`config.mk`:
```
export PLATFORM = ihp-sg13g2
export DESIGN_NAME = min_cost_select
export DESIGN_NICKNAME = d
export VERILOG_FILES = /design/src/rtl/min_cost_select.sv
export SDC_FILE = /design/constraint.sdc
export NUM_CORES = 1
export LEC_CHECK = 0
export BUFFER_PORTS_ARGS = -buffer_cell sg13g2_buf_4
export CAP_MARGIN = 15
export CORE_ASPECT_RATIO = 0.8
export CORE_MARGIN = 20
export CORE_UTILIZATION = 35
export DETAILED_ROUTE_END_ITERATION = 8
export PLACE_DENSITY_LB_ADDON = 0.3
export SYNTH_ARGS = -nofsm -noshare
export SYNTH_HDL_FRONTEND = slang
export SYNTH_SLANG_ARGS = --single-unit
```
`constraint.sdc`:
```
create_clock -name clk -period 1.31 [get_ports clk]
set_input_delay 0.262 -clock clk [delete_from_list [all_inputs] [get_ports clk]]
set_output_delay 0.262 -clock clk [all_outputs]
set_load 0.05 [all_outputs]
```
`src/rtl/min_cost_select.sv`:
```
// Open-set minimum selector: sweeps the node-cost queue and reports the lowest non-INVALID cost and its address.
// Optional macro CLOSE_ON_SELECT_EN adds a CLOSE state that writes INVALID back to the selected entry.
module min_cost_select #(
    parameter int DATA_WIDTH = 8,
    parameter int ADDR_WIDTH = 4
) (
    input  logic                  clk,
    input  logic                  rst_n,
    input  logic                  start,
    output logic                  busy,
    output logic                  done,
    output logic                  found,
    output logic [DATA_WIDTH-1:0] min_cost,
    output logic [ADDR_WIDTH-1:0] min_addr,
    output logic [ADDR_WIDTH-1:0] mem_addr,
    input  logic [DATA_WIDTH-1:0] mem_data,
    output logic                  mem_we,
    output logic [DATA_WIDTH-1:0] mem_wdata
);

    localparam int N     = 1 << ADDR_WIDTH;
    localparam int CNT_W = ADDR_WIDTH + 1;
    localparam logic [DATA_WIDTH-1:0] INVALID = '1;
    localparam logic [CNT_W-1:0]      LAST    = CNT_W'(N - 1);

    typedef enum logic [2:0] {
        ST_IDLE,
        ST_SCAN,
        ST_DRAIN,
`ifdef CLOSE_ON_SELECT_EN
        ST_CLOSE,
`endif
        ST_DONE
    } state_t;

    function automatic logic is_open(input logic [DATA_WIDTH-1:0] cost);
        return cost != INVALID;
    endfunction

    state_t                state_q, state_d;
    logic [CNT_W-1:0]      cnt_q, cnt_d;
    logic [ADDR_WIDTH-1:0] mem_addr_q, mem_addr_d;
    logic                  busy_q, busy_d;
    logic                  done_q, done_d;
    logic                  found_q, found_d;
    logic [DATA_WIDTH-1:0] min_cost_q, min_cost_d;
    logic [ADDR_WIDTH-1:0] min_addr_q, min_addr_d;
    logic                  vld_p1_q, vld_p1_d;
    logic [ADDR_WIDTH-1:0] addr_p1_q;
    logic [DATA_WIDTH-1:0] run_cost_q, run_cost_d;
    logic [ADDR_WIDTH-1:0] run_addr_q, run_addr_d;
    logic                  run_found_q, run_found_d;
`ifdef CLOSE_ON_SELECT_EN
    logic                  mem_we_q, mem_we_d;
`endif

    // Compare stage: mem_data pairs with addr_p1_q, the address issued one cycle earlier.
    always_comb begin
        run_cost_d  = run_cost_q;
        run_addr_d  = run_addr_q;
        run_found_d = run_found_q;
        if (state_q == ST_IDLE && start) begin
            run_cost_d  = INVALID;
            run_addr_d  = '0;
            run_found_d = 1'b0;
        end else if (vld_p1_q && is_open(mem_data)) begin
            run_found_d = 1'b1;
            if (mem_data < run_cost_q) begin
                run_cost_d = mem_data;
                run_addr_d = addr_p1_q;
            end
        end
    end

    always_comb begin
        state_d    = state_q;
        cnt_d      = cnt_q;
        mem_addr_d = '0;
        busy_d     = busy_q;
        done_d     = 1'b0;
        found_d    = found_q;
        min_cost_d = min_cost_q;
        min_addr_d = min_addr_q;
        vld_p1_d   = (state_q == ST_SCAN);
`ifdef CLOSE_ON_SELECT_EN
        mem_we_d   = 1'b0;
`endif
        case (state_q)
            ST_IDLE: begin
                if (start) begin
                    state_d = ST_SCAN;
                    cnt_d   = '0;
                    busy_d  = 1'b1;
                end
            end
            ST_SCAN: begin
                if (cnt_q == LAST) begin
                    state_d = ST_DRAIN;
                end else begin
                    cnt_d      = cnt_q + CNT_W'(1);
                    mem_addr_d = cnt_q[ADDR_WIDTH-1:0] + ADDR_WIDTH'(1);
                end
            end
`ifdef CLOSE_ON_SELECT_EN
            // Final compare lands this cycle, so the write-back uses the next running values.
            ST_DRAIN: begin
                state_d    = ST_CLOSE;
                mem_we_d   = run_found_d;
                mem_addr_d = run_found_d ? run_addr_d : '0;
            end
            ST_CLOSE: begin
                state_d    = ST_DONE;
                done_d     = 1'b1;
                found_d    = run_found_q;
                min_cost_d = run_cost_q;
                min_addr_d = run_addr_q;
            end
`else
            ST_DRAIN: begin
                state_d    = ST_DONE;
                done_d     = 1'b1;
                found_d    = run_found_d;
                min_cost_d = run_cost_d;
                min_addr_d = run_addr_d;
            end
`endif
            ST_DONE: begin
                state_d = ST_IDLE;
                busy_d  = 1'b0;
            end
            default: begin
                state_d = ST_IDLE;
                busy_d  = 1'b0;
            end
        endcase
    end

    always_ff @(posedge clk or negedge rst_n) begin
        if (!rst_n) begin
            state_q    <= ST_IDLE;
            cnt_q      <= '0;
            mem_addr_q <= '0;
            busy_q     <= 1'b0;
            done_q     <= 1'b0;
            found_q    <= 1'b0;
            min_cost_q <= '0;
            min_addr_q <= '0;
            vld_p1_q   <= 1'b0;
`ifdef CLOSE_ON_SELECT_EN
            mem_we_q   <= 1'b0;
`endif
        end else begin
            state_q    <= state_d;
            cnt_q      <= cnt_d;
            mem_addr_q <= mem_addr_d;
            busy_q     <= busy_d;
            done_q     <= done_d;
            found_q    <= found_d;
            min_cost_q <= min_cost_d;
            min_addr_q <= min_addr_d;
            vld_p1_q   <= vld_p1_d;
`ifdef CLOSE_ON_SELECT_EN
            mem_we_q   <= mem_we_d;
`endif
        end
    end

    // Datapath registers carry no reset; a scan start always reinitialises them.
    always_ff @(posedge clk) begin
        addr_p1_q   <= mem_addr_q;
        run_cost_q  <= run_cost_d;
        run_addr_q  <= run_addr_d;
        run_found_q <= run_found_d;
    end

    assign busy      = busy_q;
    assign done      = done_q;
    assign found     = found_q;
    assign min_cost  = min_cost_q;
    assign min_addr  = min_addr_q;
    assign mem_addr  = mem_addr_q;
    assign mem_wdata = INVALID;
`ifdef CLOSE_ON_SELECT_EN
    assign mem_we    = mem_we_q;
`else
    assign mem_we    = 1'b0;
`endif

endmodule

```
==> results.yml, run 1 <==
status:
  outcome: "complete, no violations"
synth:
  ys_ff_latch: 44
  netlist_area_um2: 4120
  synth_ff_type: "dfrbpq_1"
  synth_cell_types: 30
  synth-seq-area-share: 0.523
  synth_area_leader_cell: "dfrbpq_1"
  synth.most_common_cell: "dfrbpq_1"
  avgSynthCellArea_um2: 17.2
  yosys-top-cells-area: "dfrbpq_1, a221oi_1, mux2_1"
  synth_top_area_share: 0.523
  synthCells: 240
  ys_top_cells_by_count: "dfrbpq_1, nand2_1, buf_1"
  yosysWarnings: 1
route:
  drt-initial-drc-count: 68
  ant_nets: 0
  first_pass_iters: 4
  drc: 0
  wl_um: 7600
  vias: 1849
  routedWlPerCell_um: 24.0
  routed_via_density: 5.83
sta:
  fin_crit_sh: 0.918
  setup_violations: 0
  skew_ns: 0.0103
  period_needed_ns: 1.20
  tns_ns: 0
  max_slew.worst_pin.slew_ns: 0.216
  fmax_ghz: 0.832
  hold_viol: 0
  rsz0062_at_grt: "yes"
  drv_fanout: 0
  relSlewSlack: 0.914
  finalMaxSlewViolations: 0
  setup_ws_ns: 0.108
worst_setup_path:
  cp_max_fo: 4
  path_class: "register to register"
  arrival_ns: 1.32
  r2r_slack_ns: 0.11
  rr_worst_depth: 8
  worstPathRequired_ns: 1.43
  startpoint_type: "register"
  cp-end-kind: "register"
floorplan:
  chipHeight_um: 137
  tapCellCount: 0
  coreArea_um2: 11000
  ioPinCount: 39
  dieWidth_um: 161
  row_count: 24
  die_area_um2: 22100
  start_util: 0.375
placed_design:
  io_buffer_count: 29
  gp_congestion: 0.488
  dp_slack_ns: -0.0395
  dp_hpwl_um: 6050
  place_area_um2: 4810
power_and_ir_drop:
  p_clk_frac: 0.100
  p_comb_frac: 0.395
  power_mw: 5.63
  ir_worst_vdd_v: 0.0203
  power_density_nw_per_um2: 1130
  p_leak_nw: 398
  switching_power_mw: 1.77
  pwr-share-seq: 0.505
  p_int_mw: 3.86
  p_sw_frac: 0.315
clock_tree:
  clkSinkCount: 44
  cts_tree: "built"
  cts_buffers: 9
  cts-root-buf: "buf_4"
  path_clk_slew_ns: 0.05
  clk_latency_ns: 0.23
  h-tree-depth: 3
  clockBufferDepth: 2
  cts-hold-fix-buffers: 0
grt:
  grt_pass1_vias: 1954
  antenna_found_initial: 0
  overflow: 0
  grt_max_degree: 9
  grt_pass1_wl_um: 12100
  grt_use_total: 0.0488
cells_and_area:
  fin_nets: 326
  diodes: 0
  area_growth_pct: 21.1
  final_layout_size_suffix_gt1_frac: 0.180
  postLayoutCoreUtil: 0.455
  fin_area_um2: 4990
flow_run:
  drv_cap: 0
hold_path:
  worstHoldPathCells: 2
  hp-class: "input port to register"
-- final timing paths --
kind	startpoint	to
worst min register to register	mem_addr[3]	addr_p1_q[3]
worst min-delay path	start	run_found_q
max in group asynchronous	rst_n	min_cost[6]
min in group asynchronous	rst_n	cnt_q[1]
worst max-delay path	run_cost_q[1]	run_addr_q[1]
worst max register to register	run_cost_q[1]	run_addr_q[1]
-- worst max-delay path: stages, from the launching register on --
cell and delay [ns]:
dfrbpq_1 0.21, nand2b_1 0.06, a221oi_1 0.15, a221oi_1 0.10
buf_2 0.11, buf_1 0.08, a21oi_2 0.09, buf_2 0.12
mux2_1 0.16
-- through the flow --
stage,hold WS (ns),cells
4_1_cts,0.171,315
6_report,0.189,317
3_3_place_gp,0.201,302
3_5_place_dp,0.199,302
5_1_grt,0.171,317
2_1_floorplan,0.269,264
-- routing by layer --
layer | vias to the layer above | wire length, µm | part of all wire | global-route usage
Metal4 | 0 | 139 | 0.018 | 0
Metal1 | 992 | - | - | -
Metal2 | 826 | 3620 | 0.48 | 0.111
Metal5 | - | 0 | 0 | 0
Metal3 | 31 | 3850 | 0.51 | 0.0866
-- cell families after synthesis --
kind of cell / Yosys count / share of synthesized area
AOI/OAI and AO/OA: 44 / 0.127
xor gates and xnor gates: 3 / 0.0106
buffers and inverters: 32 / 0.0603
other: 2 / 0.00352
muxes: 11 / 0.0484
DFF: 44 / 0.523
and+or+nand+nor: 104 / 0.227
-- state kept, by name, summed over array words and instances, names as in the netlist --
| register | count |
|---|---|
| run_addr_q | 4 |
| min_addr | 4 |
| addr_p1_q | 4 |
| run_found_q | 1 |
| cnt_q | 5 |
| done | 1 |
| busy | 1 |
| vld_p1_q | 1 |
| min_cost | 8 |
| mem_addr | 4 |
| state_q | 2 |
| run_cost_q | 8 |
| found | 1 |
-- power by group through the flow --
stage / logic, mW / clock network [mW] / registers (mW)
2_1_floorplan: 1.09 / 0 / 3.21
4_1_cts: 2.21 / 0.582 / 2.85
3_5_place_dp: 2.20 / 0 / 2.87
5_1_grt: 2.42 / 0.625 / 2.89
6_report: 2.22 / 0.562 / 2.84
3_3_place_gp: 2.17 / 0 / 2.87
-- placed cells by master (no fill, tap or decap), types with 3 or more instances in the layout --
cell,Yosys,routed
nand2b_1,16,16
dfrbpq_1,44,43
nand3b_1,11,11
and2_1,17,17
inv_1,8,11
nand3_1,12,12
nor2b_1,5,5
buf_4,1,41
nand2_1,25,25
a21o_1,4,4
buf_2,4,9
buf_1,18,21
o21ai_1,8,8
tiehi,1,25
a22oi_1,13,13
nand4_1,3,3
a221oi_1,15,15
a21oi_1,3,3
nor2_1,9,9
mux2_1,11,11
-- layout make-up --
cell class                      instances  area, µm²
Clock buffer                            9        131
Clock inverter                          4       21.8
Fill cell                             665       5980
Inverter                                8       45.4
Multi-Input combinational cell        162       1700
Sequential cell                        44       2160
Tie cell                               26        189
Timing Repair Buffer                   64        746
-- repair_timing --
item / CTS / global route
setup buffers: 0 / 2
resized for setup: 0 / 5
setup endpoints to repair: 0 / 14
Power figures use the tool's default switching activity.
==> run 2: changes to the inputs <==
Settings changed: RECOVER_POWER set to 50.
==> run 2 against run 1 <==
Compared with the run above:
- global-route usage is the same
- register-to-register slack is essentially flat
- clock skew is essentially flat
- first-iteration DRC count grew 24%
- final area shrank 0.58%
- fmax shrank 0.13%
- routed wire length shrank 0.12%
- critical path type unchanged
- largest cell class unchanged
==> results.yml, run 2 (synthesis results as in run 1) <==
status:
  outcome: "complete, no violations"
grt:
  overflow: 0
  grt_use_total: 0.0488
  grt_pass1_wl_um: 12100
  antenna_found_initial: 0
  grt_max_degree: 9
  grt_pass1_vias: 1954
worst_setup_path:
  crit_family: "compound AO/OA/AOI/OAI gates"
  worstPathRequired_ns: 1.43
  crit_slowest_cell: "dfrbpq_1"
  startpoint_type: "register"
  path_class: "register to register"
  arrival_ns: 1.32
  crit_buf_inv: 3
  cp-end-kind: "register"
  worstPathCellList: "nand2b_1 > a221oi_1 > a221oi_1 > buf_2 > buf_1 > a21oi_2 > buf_2 > mux2_1"
  cp_max_fo: 4
  cp_slowest_stage_delay_ns: 0.21
sta:
  hold_viol: 0
  fin_crit_sh: 0.919
  drv_fanout: 0
  period_needed_ns: 1.20
  tns_ns: 0
  fmax_ghz: 0.831
  finalMaxSlewViolations: 0
  setup_ws_ns: 0.106
  rsz0062_at_grt: "yes"
  max_slew.worst_pin.slew_ns: 0.223
  skew_ns: 0.0101
  setup_violations: 0
  relSlewSlack: 0.911
clock_tree:
  cts-root-buf: "buf_4"
  clkSinkCount: 44
  cts_tree: "built"
  clockBufferDepth: 2
  cts_buffers: 9
  cts-hold-fix-buffers: 0
  path_clk_slew_ns: 0.05
  clk_latency_ns: 0.23
  h-tree-depth: 3
cells_and_area:
  area_growth_pct: 20.4
  fin_area_um2: 4960
  diodes: 0
  final_layout_size_suffix_gt1_frac: 0.167
  layout_common_cells: "dfrbpq_1, buf_4, nand2_1, tiehi, buf_1"
  layout_commonest_cell: "dfrbpq_1"
  fin_nets: 326
route:
  routedWlPerCell_um: 24.0
  drt-initial-drc-count: 84
  first_pass_iters: 4
  routed_via_density: 5.82
  drc: 0
  ant_nets: 0
  wl_um: 7590
  vias: 1844
power_and_ir_drop:
  power_density_nw_per_um2: 1130
  p_int_mw: 3.85
  p_clk_frac: 0.100
  switching_power_mw: 1.77
  p_comb_frac: 0.394
  p_sw_frac: 0.315
  p_leak_nw: 399
  pwr-share-seq: 0.506
  ir_worst_vdd_v: 0.0203
placed_design:
  gp_congestion: 0.488
  dp_slack_ns: -0.0395
  dp_hpwl_um: 6050
  io_buffer_count: 29
  place_area_um2: 4810
floorplan:
  dieWidth_um: 161
  tapCellCount: 0
  start_util: 0.375
  coreArea_um2: 11000
  row_count: 24
  die_area_um2: 22100
  chipHeight_um: 137
  ioPinCount: 39
hold_path:
  hp-class: "input port to register"
flow_run:
  drv_cap: 0
-- run 2: cell types whose count changed in the layout (fill, tap and decap cells not counted) --
cell	before	now
buf_1	21	25
buf_4	41	37
-- run 2: path summary, 6_finish.rpt --
path                               start            end  slack (ns)  depth (start not counted)
setup / recovery           run_cost_q[1]  run_addr_q[1]        0.11                          8
max in group asynchronous          rst_n    min_cost[6]        0.69                          2
setup reg to reg           run_cost_q[1]  run_addr_q[1]        0.11                          8
hold reg to reg              mem_addr[3]   addr_p1_q[3]        0.21                          0
hold / removal                     start    run_found_q        0.19                          2
min in group asynchronous          rst_n       cnt_q[1]        0.35                          1
-- run 2: final cells by class --
class	count	area, µm²
timing repair buffer	64	717
clock buffer	9	131
clock inverter	4	21.8
inverter	8	45.4
multi-input combinational	162	1700
fill	668	6010
tie	26	189
sequential	44	2160
-- run 2: routing by layer --
metal / vias to the layer above / routed length (µm) / part of all wire / GRT usage
Metal5: - / 0 / 0 / 0
Metal4: 0 / 181 / 0.024 / 0
Metal3: 32 / 3840 / 0.51 / 0.0866
Metal2: 819 / 3570 / 0.47 / 0.111
Metal1: 993 / - / - / -
-- run 2: per-stage QoR --
stage          std cells  hold slack, ns  power, mW  utilization
2_1_floorplan        264           0.269       4.30            -
3_3_place_gp         302           0.201       5.04        0.438
3_5_place_dp         302           0.199       5.07        0.438
4_1_cts              315           0.171       5.64        0.452
5_1_grt              317           0.171       5.92        0.452
6_report             317           0.189       5.62        0.452
-- run 2: power by group through the flow --
stage | logic (mW) | registers (mW) | clock network [mW]
floorplan | 1.09 | 3.21 | 0
global placement | 2.17 | 2.87 | 0
detailed placement | 2.20 | 2.87 | 0
CTS | 2.21 | 2.85 | 0.582
global route | 2.41 | 2.89 | 0.625
finish | 2.21 | 2.84 | 0.562
-- run 2: timing repair --
item                                   CTS  global route
setup buffers                            0             2
setup endpoints to repair                0            14
endpoints found under the hold margin    0             0
gates resized for setup                  0             5
==> run 3: changes to the inputs <==
Settings changed: CELL_PAD_IN_SITES_DETAIL_PLACEMENT set to 1, CELL_PAD_IN_SITES_GLOBAL_PLACEMENT set to 1, SLEW_MARGIN set to 40.
==> run 3 against run 2 <==
Compared with the run above:
- count of clock-buffer cells in the layout stayed put
- die area stayed put
- core utilization is 0.43 points higher
- combinational power is 5% higher
- clock power is 3% higher
- routed wire length is 10% higher
- fmax is 2.6% lower
- first-iteration DRC count is 21% lower
- worst setup slack worse by 0.033 ns
- critical endpoint is now min_cost[6]
==> results.yml, run 3 (synthesis results as in run 1) <==
route:
  drt-initial-drc-count: 66
  routedWlPerCell_um: 26.0
  wl_um: 8380
  vias: 1875
  ant_nets: 0
  first_pass_iters: 4
  routed_via_density: 5.82
  drc: 0
floorplan:
  ioPinCount: 39
  coreArea_um2: 11000
  tapCellCount: 0
  start_util: 0.375
  dieWidth_um: 161
  die_area_um2: 22100
  chipHeight_um: 137
  row_count: 24
hold_path:
  worstHoldPathCells: 2
  hp-class: "input port to register"
  min_to: "run_found_q"
  min_from: "start"
grt:
  grt_pass1_wl_um: 13400
  grt_use_metal2: 0.129
  overflow: 0
  grt_pass1_vias: 2108
  antenna_found_initial: 0
  grt_max_degree: 9
  busiest_layer: "Metal2"
  grt_use_metal4: 0
  grt_use_total: 0.0540
  use_metal3: 0.0909
clock_tree:
  cts-hold-fix-buffers: 0
  clockBufferDepth: 2
  path_clk_slew_ns: 0.04
  h-tree-depth: 3
  clk_latency_ns: 0.24
  cts_buffers: 9
  cts-root-buf: "buf_4"
  clkSinkCount: 44
  cts_tree: "built"
power_and_ir_drop:
  ir_worst_vdd_v: 0.0215
  p_leak_nw: 369
  power_density_nw_per_um2: 1140
sta:
  fmax_ghz: 0.809
  setup_ws_ns: 0.0736
  finalMaxSlewViolations: 0
  relSlewSlack: 0.906
  fin_crit_sh: 0.944
  drv_fanout: 0
  max_slew.worst_pin.slew_ns: 0.237
  period_needed_ns: 1.24
  setup_violations: 0
  hold_viol: 0
  skew_ns: 0.00489
cells_and_area:
  seq_area_um2: 2160
  final_layout_size_suffix_gt1_frac: 0.155
  multi_input_area_um2: 1700
  layout_common_cells: "dfrbpq_1, buf_4, buf_1"
  layout_commonest_cell: "dfrbpq_1"
  diodes: 0
  fin_nets: 331
  area_growth_pct: 21.6
  n_fill_cell: 766
  fin_area_um2: 5010
placed_design:
  dp_slack_ns: -0.0423
  io_buffer_count: 29
  gp_congestion: 0.483
  place_area_um2: 4890
  dp_hpwl_um: 6550
worst_setup_path:
  worstReg2RegEnd: "min_cost[6]"
  startpoint_type: "register"
  rr_startpoint: "run_cost_q[7]"
  worstPathRequired_ns: 1.42
  worstPathCellList: "nor2b_2 > nor4_1 > a22oi_1 > buf_2 > buf_2 > a22oi_1 > nand3b_1"
  crit_slowest_cell: "nor4_1"
  cp_max_fo: 6
  path_class: "register to register"
  r2r_slack_ns: 0.07
  rr_worst_depth: 7
  cp-end-kind: "register"
  cp_slowest_stage_delay_ns: 0.24
  arrival_ns: 1.35
flow_run:
  drv_cap: 0
status:
  outcome: "complete, no violations"
## run 3: cell count changes in the layout (fill, tap and decap cells not counted)
cell / delta
inv_2: -1
buf_1: +6
buf_4: -2
nand2_1: +1
buf_8: +2
buf_2: -1
nand2_2: -1
inv_1: +1
## run 3: worst max-delay path by stage
stage | startpoint | to
3_3_place_gp | mem_data[1] | min_cost[1]
2_1_floorplan | mem_data[7] | run_cost_q[0]
6_report | run_cost_q[7] | min_cost[6]
3_5_place_dp | mem_data[7] | min_cost[6]
4_1_cts | run_cost_q[1] | min_cost[1]
5_1_grt | run_cost_q[7] | min_cost[6]
## run 3: what timing repair did
item,4_1_cts,5_1_grt
endpoints found under the setup margin,0,7
gates resized for setup,0,4
setup buffers,0,1
## run 3: layout make-up
class	instances	share of cell area
Clock buffer	9	0.0261
Clock inverter	4	0.00435
Inverter	8	0.00869
Multi-Input combinational cell	162	0.339
Sequential cell	44	0.431
Tie cell	26	0.0377
Timing Repair Buffer	69	0.154
## run 3: metal layers
| metal | vias up | wire (µm) | part of all wire |
|---|---|---|---|
| Metal5 | - | 0 | 0 |
| Metal4 | 0 | 44 | 0.0053 |
| Metal3 | 14 | 3890 | 0.46 |
| Metal2 | 857 | 4440 | 0.53 |
| Metal1 | 1004 | - | - |
## run 3: worst max-delay path, delay by kind of cell, from the launching register on
kind                   cells  cell delay [ns]
buffers and inverters      2             0.24
and+or+nand+nor            3             0.40
AOI/OAI and AO/OA          2             0.26
DFF                        1             0.22
## run 3: through the flow
stage	power (mW)	util	setup TNS, ns	cells	hold WS [ns]
after detailed placement	5.20	0.446	-0.360	308	0.200
after global routing	6.06	0.457	-0.0684	322	0.167
after global placement	5.14	0.446	0	308	0.202
after floorplan	4.30	-	0	264	0.269
final	5.72	0.457	0	322	0.179
after CTS	5.79	0.459	0	321	0.173
## run 3: report_power, final
part,switching [mW],internal [mW]
clock,0.318,0.262
sequential,0.228,2.60
combinational,1.28,1.03
